`config.mk`:
```
export PLATFORM = asap7
export DESIGN_NAME = sprite_compositor
export DESIGN_NICKNAME = d
export VERILOG_FILES = /design/src/rtl/sprite_pkg.sv /design/src/rtl/obj_hit_test.sv /design/src/rtl/sprite_compositor.sv
export SDC_FILE = /design/constraint.sdc
export NUM_CORES = 2
export LEC_CHECK = 0
export BUFFER_PORTS_ARGS = -buffer_cell BUFx4_ASAP7_75t_R
export CORE_MARGIN = 2
export CORE_UTILIZATION = 25
export CORNER = TC
export CTS_CLUSTER_SIZE = 30
export DETAILED_ROUTE_END_ITERATION = 12
export PLACE_DENSITY = 0.43
export SYNTH_ARGS = -nofsm -noshare
export SYNTH_HDL_FRONTEND = slang
export SYNTH_HIERARCHICAL = 1
export SYNTH_MINIMUM_KEEP_SIZE = 0
export SYNTH_SLANG_ARGS = --single-unit
export TNS_END_PERCENT = 5
```
`constraint.sdc`:
```
# times in ps, capacitances in fF
create_clock -name pixel_clk -period 605 [get_ports pixel_clk]
set_input_delay 60.5 -clock pixel_clk [delete_from_list [all_inputs] [get_ports pixel_clk]]
set_output_delay 60.5 -clock pixel_clk [all_outputs]
set_load 1 [all_outputs]
```
`src/rtl/sprite_pkg.sv`:
```
// Shared types and defaults for the sprite compositor.
// obj_t is sized from the default COORD_W/COLOR_W below; the top-level
// parameters must match these widths.
package sprite_pkg;

    localparam int N_OBJ_DEF   = 8;
    localparam int COORD_W_DEF = 10;
    localparam int COLOR_W_DEF = 8;

    // Blue ramp base for the background gradient
    localparam logic [7:0] BG_BASE = 8'h7f;

    typedef enum logic {
        SHAPE_BOX    = 1'b0,
        SHAPE_CIRCLE = 1'b1
    } shape_e;

    typedef struct packed {
        logic [COORD_W_DEF-1:0]   x;
        logic [COORD_W_DEF-1:0]   y;
        logic [COORD_W_DEF-1:0]   size;
        shape_e                   shape;
        logic [3*COLOR_W_DEF-1:0] color;
        logic                     act;
    } obj_t;

endpackage

```
`src/rtl/obj_hit_test.sv`:
```
// Combinational coverage test of one object against the current pixel.
// Macro SPRITE_CIRCLE_EN builds the circle path; without it every object
// is tested as a box and the shape bit is ignored.
module obj_hit_test
    import sprite_pkg::*;
#(
    parameter int COORD_W = COORD_W_DEF
) (
    input  obj_t               obj,
    input  logic [COORD_W-1:0] DrawX,
    input  logic [COORD_W-1:0] DrawY,
    output logic               hit
);

    logic [COORD_W:0] x_end;
    logic [COORD_W:0] y_end;
    logic             box_hit;
    logic             shape_hit;

    // Box test; ends carry one extra bit so edge-touching boxes never wrap
    always_comb begin
        x_end   = {1'b0, obj.x} + {1'b0, obj.size};
        y_end   = {1'b0, obj.y} + {1'b0, obj.size};
        box_hit = (DrawX >= obj.x) && ({1'b0, DrawX} < x_end) &&
                  (DrawY >= obj.y) && ({1'b0, DrawY} < y_end);
    end

`ifdef SPRITE_CIRCLE_EN
    localparam int DW = COORD_W + 2;
    localparam int SW = 2 * COORD_W + 5;

    logic signed [DW-1:0] dx;
    logic signed [DW-1:0] dy;
    logic signed [SW-1:0] dx_w;
    logic signed [SW-1:0] dy_w;
    logic signed [SW-1:0] rs_w;
    logic signed [SW-1:0] d2;
    logic signed [SW-1:0] r2;
    logic                 unused_color;

    // Circle test around (x, y); size is the radius
    always_comb begin
        dx        = $signed({2'b00, DrawX}) - $signed({2'b00, obj.x});
        dy        = $signed({2'b00, DrawY}) - $signed({2'b00, obj.y});
        dx_w      = SW'(dx);
        dy_w      = SW'(dy);
        rs_w      = $signed(SW'({1'b0, obj.size}));
        d2        = dx_w * dx_w + dy_w * dy_w;
        r2        = rs_w * rs_w;
        shape_hit = (obj.shape == SHAPE_CIRCLE) ? (d2 <= r2) : box_hit;
    end

    assign unused_color = ^obj.color;
`else
    logic unused_fields;

    assign shape_hit     = box_hit;
    assign unused_fields = ^{obj.shape, obj.color};
`endif

    assign hit = obj.act && shape_hit;

endmodule

```
`src/rtl/sprite_compositor.sv`:
```
// Per-pixel compositor for N_OBJ objects with shadow/live banks, a 2-stage
// pixel pipeline, priority select and per-frame player collision flags.
// Macro SPRITE_CIRCLE_EN (see obj_hit_test) enables circle shapes.
module sprite_compositor
    import sprite_pkg::*;
#(
    parameter int N_OBJ   = N_OBJ_DEF,
    parameter int COORD_W = COORD_W_DEF,
    parameter int COLOR_W = COLOR_W_DEF
) (
    input  logic                     pixel_clk,
    input  logic                     reset_n,
    input  logic [COORD_W-1:0]       DrawX,
    input  logic [COORD_W-1:0]       DrawY,
    input  logic                     blank,
    input  logic                     frame_start,
    input  logic                     wr_valid,
    output logic                     wr_ready,
    input  logic [$clog2(N_OBJ)-1:0] wr_idx,
    input  logic [COORD_W-1:0]       wr_x,
    input  logic [COORD_W-1:0]       wr_y,
    input  logic [COORD_W-1:0]       wr_size,
    input  logic                     wr_shape,
    input  logic [3*COLOR_W-1:0]     wr_color,
    input  logic                     wr_act,
    output logic [COLOR_W-1:0]       Red,
    output logic [COLOR_W-1:0]       Green,
    output logic [COLOR_W-1:0]       Blue,
    output logic                     hit_valid,
    output logic [$clog2(N_OBJ)-1:0] hit_idx,
    output logic [N_OBJ-1:0]         collide
);

    localparam int IDX_W = $clog2(N_OBJ);

    obj_t shadow_q [N_OBJ];
    obj_t shadow_d [N_OBJ];
    obj_t live_q   [N_OBJ];
    obj_t live_d   [N_OBJ];

    logic [N_OBJ-1:0] hit_vec;

    // Stage 1 state
    logic [N_OBJ-1:0] hit_s1_q, hit_s1_d;
    logic             blank_s1_q, blank_s1_d;
    logic [6:0]       bgx_s1_q, bgx_s1_d;

    // Stage 2 (output) state
    logic [COLOR_W-1:0] red_q, red_d;
    logic [COLOR_W-1:0] green_q, green_d;
    logic [COLOR_W-1:0] blue_q, blue_d;
    logic               hit_valid_q, hit_valid_d;
    logic [IDX_W-1:0]   hit_idx_q, hit_idx_d;

    logic [N_OBJ-1:0] acc_q, acc_d;
    logic [N_OBJ-1:0] collide_q, collide_d;

    logic             win_valid;
    logic [IDX_W-1:0] win_idx;
    logic [7:0]       bg8;

    // Writes are held off during commit so shadow and live never race
    assign wr_ready = !frame_start;

    // Shadow write port (out-of-range indices match no slot) and frame commit
    always_comb begin
        for (int i = 0; i < N_OBJ; i++) begin
            shadow_d[i] = shadow_q[i];
            if (wr_valid && wr_ready && (wr_idx == IDX_W'(i))) begin
                shadow_d[i] = '{x: wr_x, y: wr_y, size: wr_size,
                                shape: shape_e'(wr_shape), color: wr_color,
                                act: wr_act};
            end
            live_d[i] = frame_start ? shadow_q[i] : live_q[i];
        end
    end

    genvar g;
    generate
        for (g = 0; g < N_OBJ; g++) begin : g_obj
            obj_hit_test #(.COORD_W(COORD_W)) u_hit (
                .obj   (live_q[g]),
                .DrawX (DrawX),
                .DrawY (DrawY),
                .hit   (hit_vec[g])
            );
        end
    endgenerate

    // Stage 1: capture hit vector, blank and the background ramp bits
    always_comb begin
        hit_s1_d   = blank ? hit_vec : '0;
        blank_s1_d = blank;
        bgx_s1_d   = DrawX[COORD_W-1 -: 7];
    end

    // Stage 2: lowest index wins; colour or background ramp, black in blanking
    always_comb begin
        win_valid = 1'b0;
        win_idx   = '0;
        for (int i = N_OBJ - 1; i >= 0; i--) begin
            if (hit_s1_q[i]) begin
                win_valid = 1'b1;
                win_idx   = IDX_W'(i);
            end
        end
        bg8         = BG_BASE - {1'b0, bgx_s1_q};
        red_d       = '0;
        green_d     = '0;
        blue_d      = '0;
        hit_valid_d = 1'b0;
        hit_idx_d   = '0;
        if (blank_s1_q) begin
            if (win_valid) begin
                red_d       = live_q[win_idx].color[3*COLOR_W-1 -: COLOR_W];
                green_d     = live_q[win_idx].color[2*COLOR_W-1 -: COLOR_W];
                blue_d      = live_q[win_idx].color[COLOR_W-1:0];
                hit_valid_d = 1'b1;
                hit_idx_d   = win_idx;
            end else begin
                blue_d = COLOR_W'(bg8);
            end
        end
    end

    // Player overlap accumulator; the frame_start pixel is not accumulated
    always_comb begin
        acc_d     = acc_q;
        collide_d = collide_q;
        if (frame_start) begin
            collide_d = acc_q;
            acc_d     = '0;
        end else if (blank && hit_vec[0]) begin
            acc_d = acc_q | (hit_vec & ~N_OBJ'(1));
        end
    end

    // All state registers
    always_ff @(posedge pixel_clk or negedge reset_n) begin
        if (!reset_n) begin
            for (int i = 0; i < N_OBJ; i++) begin
                shadow_q[i] <= '0;
                live_q[i]   <= '0;
            end
            hit_s1_q    <= '0;
            blank_s1_q  <= 1'b0;
            bgx_s1_q    <= '0;
            red_q       <= '0;
            green_q     <= '0;
            blue_q      <= '0;
            hit_valid_q <= 1'b0;
            hit_idx_q   <= '0;
            acc_q       <= '0;
            collide_q   <= '0;
        end else begin
            for (int i = 0; i < N_OBJ; i++) begin
                shadow_q[i] <= shadow_d[i];
                live_q[i]   <= live_d[i];
            end
            hit_s1_q    <= hit_s1_d;
            blank_s1_q  <= blank_s1_d;
            bgx_s1_q    <= bgx_s1_d;
            red_q       <= red_d;
            green_q     <= green_d;
            blue_q      <= blue_d;
            hit_valid_q <= hit_valid_d;
            hit_idx_q   <= hit_idx_d;
            acc_q       <= acc_d;
            collide_q   <= collide_d;
        end
    end

    assign Red       = red_q;
    assign Green     = green_q;
    assign Blue      = blue_q;
    assign hit_valid = hit_valid_q;
    assign hit_idx   = hit_idx_q;
    assign collide   = collide_q;

endmodule

```
[After elaboration in Yosys (flattened, before gate mapping)]
Index checks and enable logic that the tools add are counted.
Cells by class
  $lt $le $gt $ge: 33
  reductions and logical operators: 45
  mux-type cells: 32
  $add $sub $neg: 17
  bitwise operators: 2
  equal/unequal tests: 7
Operator list (count)
  $add 10x10->11: 16
  $lt 10x11->1: 16
  $bmux 56 s3: 1
  $ge 10x10->1: 16
  $mux 8: 9
  $mux 25: 2
  $logic_and 1x1->1: 42
  $mux 3: 10
  $eq 3x3->1 const B: 4
  $mux 1: 10
  $or 8x8->8: 1
  $sub 7x7->8 const A: 1
  $eq 3x2->1 const B: 2
  $ge 4x4->1 const B: 1
  $not 3->4: 1
  $eq 3x1->1 const B: 1
  $logic_not 3->1: 1
  $reduce_bool 2->1: 1
  $logic_not 1->1: 1
Word-level totals
  output and inout port bits: 37
  word-level logic and storage cells: 242
  bits in registers: 956
  input bits: 84

[Longest topological paths before layout]
  depth after elaboration: 14
  mapped depth: 18
  mapped depth without buffers: 16

[By module]
Netlist, hierarchy kept.
By module, submodules not included
  sprite_compositor: cells an instance 3837, area each 604.808 sq um, seq. area each 361.642 sq um, times used 1
  obj_hit_test: cells an instance 209, area each 24.801 sq um, seq. area each 0.000 sq um, times used 8

[Worst setup path before layout]
Ideal clock, no wire load.
  path type: register to register
  from: register live_q[418] (netlist bit)
  to: register acc_q[1]
  clock period less this slack: 507.1 ps
  arrival: 479.1 ps
  stages on the path, launching flop included: 19
  buffers on the path: 2
  required time: 576.9 ps
  setup slack: 97.9 ps
  setup time: 28.1 ps
  cell sequence: DFFASRHQNx1 -> INVx1 -> BUFx6f -> NAND2x1 -> FAx1 -> MAJx3 -> MAJx2 -> AO21x1 -> AO21x1 -> XOR2x2 -> OA211x2 -> AOI211x1 -> MAJx2 -> OA211x2 -> OA31x2 -> AND2x2 -> BUFx2 -> NAND2x1 -> AOI21x1
Between the ends
  cells in the longest elaborated chain, start to end: 8
  elaborated cells on any way between the ends: 10
  those cells by class: 2 x add/sub; 2 x order compare; 6 x reduce/logical
Ends and longest elaborated chain
  start: declaration: line sprite_compositor.sv:38  | obj_t live_q [N_OBJ];
  start signal: indexed assignment: line sprite_compositor.sv:158  | live_q[i] <= live_d[i];
  $add 10x10->11: line obj_hit_test.sv:22  | x_end = {1'b0, obj.x} + {1'b0, obj.size};
  $lt 10x11->1: line obj_hit_test.sv:24  | box_hit = (DrawX >= obj.x) && ({1'b0, DrawX} < x_end) &&
  $logic_and 1x1->1 (2 in a row): line obj_hit_test.sv:24
  $logic_and 1x1->1 *: line obj_hit_test.sv:25  | (DrawY >= obj.y) && ({1'b0, DrawY} < y_end);
  $logic_and 1x1->1 *: line obj_hit_test.sv:61  | assign hit = obj.act && shape_hit;
  net hit_vec[0]: line sprite_compositor.sv:41  | logic [N_OBJ-1:0] hit_vec;
  $logic_and 1x1->1 *: line sprite_compositor.sv:133  | end else if (blank && hit_vec[0]) begin
  $reduce_bool 2->1 (no line) *
  end signal: assignment: line sprite_compositor.sv:153  | acc_q <= '0;
  end signal: assignment: line sprite_compositor.sv:168  | acc_q <= acc_d;
  end: declaration: line sprite_compositor.sv:55  | logic [N_OBJ-1:0] acc_q, acc_d;
The timed path passes the listed nets; every way through them passes the cells marked *.
A chain may end at the register's enable or synchronous reset.

[Worst setup path after layout]
  from: register live_q[438] (netlist bit)
  to: register acc_q[6]
Between the ends
  cells in the longest elaborated chain, start to end: 8
  elaborated cells on any way between the ends: 9
  those cells by class: 1 x add/sub; 2 x order compare; 6 x reduce/logical
Ends and longest elaborated chain (line)
  $add 10x10->11: obj_hit_test.sv:22
  $lt 10x11->1: obj_hit_test.sv:24
  $logic_and 1x1->1 * (2 in a row): obj_hit_test.sv:24
  $logic_and 1x1->1 *: obj_hit_test.sv:25
  $logic_and 1x1->1 *: obj_hit_test.sv:61
  net hit_vec[0]: sprite_compositor.sv:41
  $logic_and 1x1->1 *: sprite_compositor.sv:133
  $reduce_bool 2->1 (no line) *
Marks and branches as above.

==> flow_metrics.env <==
export IMPL_grt_pass1_wl_um=30500
export IMPL_rsz0062_at_grt="false"
export IMPL_ctsResizeCount=0
export IMPL_power_density_nw_per_um2=8210
export IMPL_wl_per_cell_um=3.01
export IMPL_rows=208
export IMPL_maxCapViolations=0
export IMPL_cts_buffers=57
export IMPL_pin_count=121
export IMPL_fmax_mhz=1890
export IMPL_synth_warnings=40
export IMPL_postCtsSetupBuffers=0
export IMPL_diodes=0
export IMPL_fp_dieW_um=60.4
export IMPL_design_area_um2=890
export IMPL_grt_busiest_layer="M2"
export IMPL_dr_pass1_iters=4
export IMPL_num_vias=53070
export IMPL_wl_um=21500
export IMPL_cts_sinks=938
export IMPL_synth_avg_cell_area_um2=0.146
export IMPL_clock_latency_ps=106
export IMPL_min_path_type="in2async"
export IMPL_grt_max_degree=125
export IMPL_cp_max_fo=8
export IMPL_dieArea_um2=3640
export IMPL_nFillCells=14110
export IMPL_ir_drop_mv=3.68
export IMPL_worstSetupEndpointType="flip-flop"
export IMPL_core_um2=3160
export IMPL_layout_nets=6555
export IMPL_finClkSkew_ps=15.6
export IMPL_syn2layout_area_growth_pct=12.1
export IMPL_clkTransAtPathRegs_ps=17
export IMPL_worst_pin_slew_ps=309
export IMPL_status="finished clean"
export IMPL_initial_utilization_pct=25.1
export IMPL_drt_iter0_markers=1340
export IMPL_grt_use_m4_pct=1.06
export IMPL_cts_root_buf="BUFx16f"
export IMPL_syn_inst=5453
export IMPL_drcViolationCount=0
export IMPL_power_leakage_nw=565
export IMPL_synth_cell_area_um2=794
export IMPL_worst_r2r_cell_count=16
export IMPL_drive_gt1_share_pct=30.0
export IMPL_grt_use_total_pct=6.89
export IMPL_use_m3_pct=13.9
export IMPL_setup_violations=0
export IMPL_ant_nets=0
export IMPL_period_needed_ps=530
export IMPL_port_buffers=118
export IMPL_grt_pass1_vias=45409
export IMPL_fin_tns_setup_ps=0
export IMPL_startpoint_type="flip-flop"
export IMPL_required_ps=679
export IMPL_dpl_instance_area_um2=850
export IMPL_routed_via_density=7.44
export IMPL_cts_path_max_buffers=3
export IMPL_gp_congestion=0.543
export IMPL_crit_type="reg2reg"
export IMPL_cts_tree="done"
export IMPL_grt_use_m2_pct=17.6
export IMPL_drv_slew=0
export IMPL_relSlewSlack_pct=3.43
export IMPL_fin_crit_sh_pct=87.7
export IMPL_finalHoldViolations=0
export IMPL_critPathArrivalTime_ps=604
export IMPL_die_h_um=60.4
export IMPL_cts_htree_levels=2
export IMPL_dp_hpwl_um=13800
export IMPL_overflow=0
## report_power, final
| part | switching, W | internal [W] |
|---|---|---|
| Combinational | 0.00146 | 0.00166 |
| Sequential | 0.000239 | 0.00216 |
| Clock | 0.000735 | 0.00105 |
## state kept, by name, indices dropped and copies added (netlist names), 3 cells and up
register  count
Blue          8
Green         8
Red           8
acc_q         7
bgx_s1_q      7
collide       7
hit_idx       3
hit_s1_q      8
live_q      440
shadow_q    440
## path summary, 6_finish.rpt
path | startpoint | endpoint | slack [ps]
max | live_q[438] | acc_q[6] | 75
min | reset_n | live_q[181] | 16
max reg2reg | live_q[438] | acc_q[6] | 75
min reg2reg | shadow_q[317] | live_q[317] | 56
max in group asynchronous | reset_n | live_q[254] | 413
min in group pixel_clk | wr_color[21] | shadow_q[302] | 18
## worst max-delay path: stages (launching register included)
cell	delay (ps)
DFFASRHQNx1	56
INVx1	26
NAND2x1	23
FAx1	29
MAJx3	40
MAJx2	30
AO21x1	27
AO21x1	30
XOR2x2	31
OA211x2	33
AOI211x1	18
MAJx2	26
OA211x2	25
OA31x2	31
AND2x2	40
NAND2x1	17
AOI21x1	14
## metrics by stage
step | cells | worst slack [ps] | total power [W] | utilization (%) | hold slack (ps)
3_5_place_dp | 6924 | 87.4 | 0.00555 | 26.9 | 60.4
5_1_grt | 7134 | 45.9 | 0.00758 | 28.2 | 10.7
6_report | 7134 | 74.7 | 0.00731 | 28.2 | 16.0
3_3_place_gp | 6924 | 84.3 | 0.00554 | 26.9 | 60.7
4_1_cts | 7134 | 70.7 | 0.00736 | 28.2 | 0.0521
2_1_floorplan | 6390 | 97.9 | 0.00516 | - | 39.3
## cells in the final DEF (no fill, tap or decap), types with 21 or more instances in the layout
cell           n
AND2x2       149
AND3x1        64
AO21x1       540
AO221x1      104
AO22x1        33
AO31x2        56
AO32x1        29
AOI21x1       26
AOI22x1       26
BUFx2        113
BUFx24        52
BUFx3         66
BUFx4        116
DFFASRHQNx1  938
INVx1        712
MAJx2        184
MAJx3         24
NAND2x1      519
NOR2x1       479
OA211x2      115
OA21x2       508
OA31x2        34
OR2x2         99
OR2x4         24
OR3x1         21
OR4x1         29
TIEHIx1      938
XNOR2x2      120
XOR2x2       160
## final cells by class
class | instances | area [um2] | share of cell area (%)
multi-input combinational | 3500 | 382 | 42.9
timing repair buffer | 314 | 29.8 | 3.35
clock buffer | 79 | 27.8 | 3.12
clock inverter | 25 | 3.91 | 0.439
tie | 939 | 41.1 | 4.62
inverter | 713 | 31.2 | 3.51
sequential | 938 | 356 | 40.0
tap | 626 | 18.3 | 2.05
## layer usage
layer / wire, um / up-vias
M2: 9580 / 31917
M4: 1190 / 207
M7: 0 / -
M6: 0 / 0
M5: 327 / 0
M1: - / 19051
M3: 10400 / 1895
## timing repair
action / CTS / global route
hold buffers: 106 / 0
setup endpoints to repair: 0 / 0
endpoints found under the hold margin: 478 / 0
No activity file was read; power rests on OpenSTA's default activity.
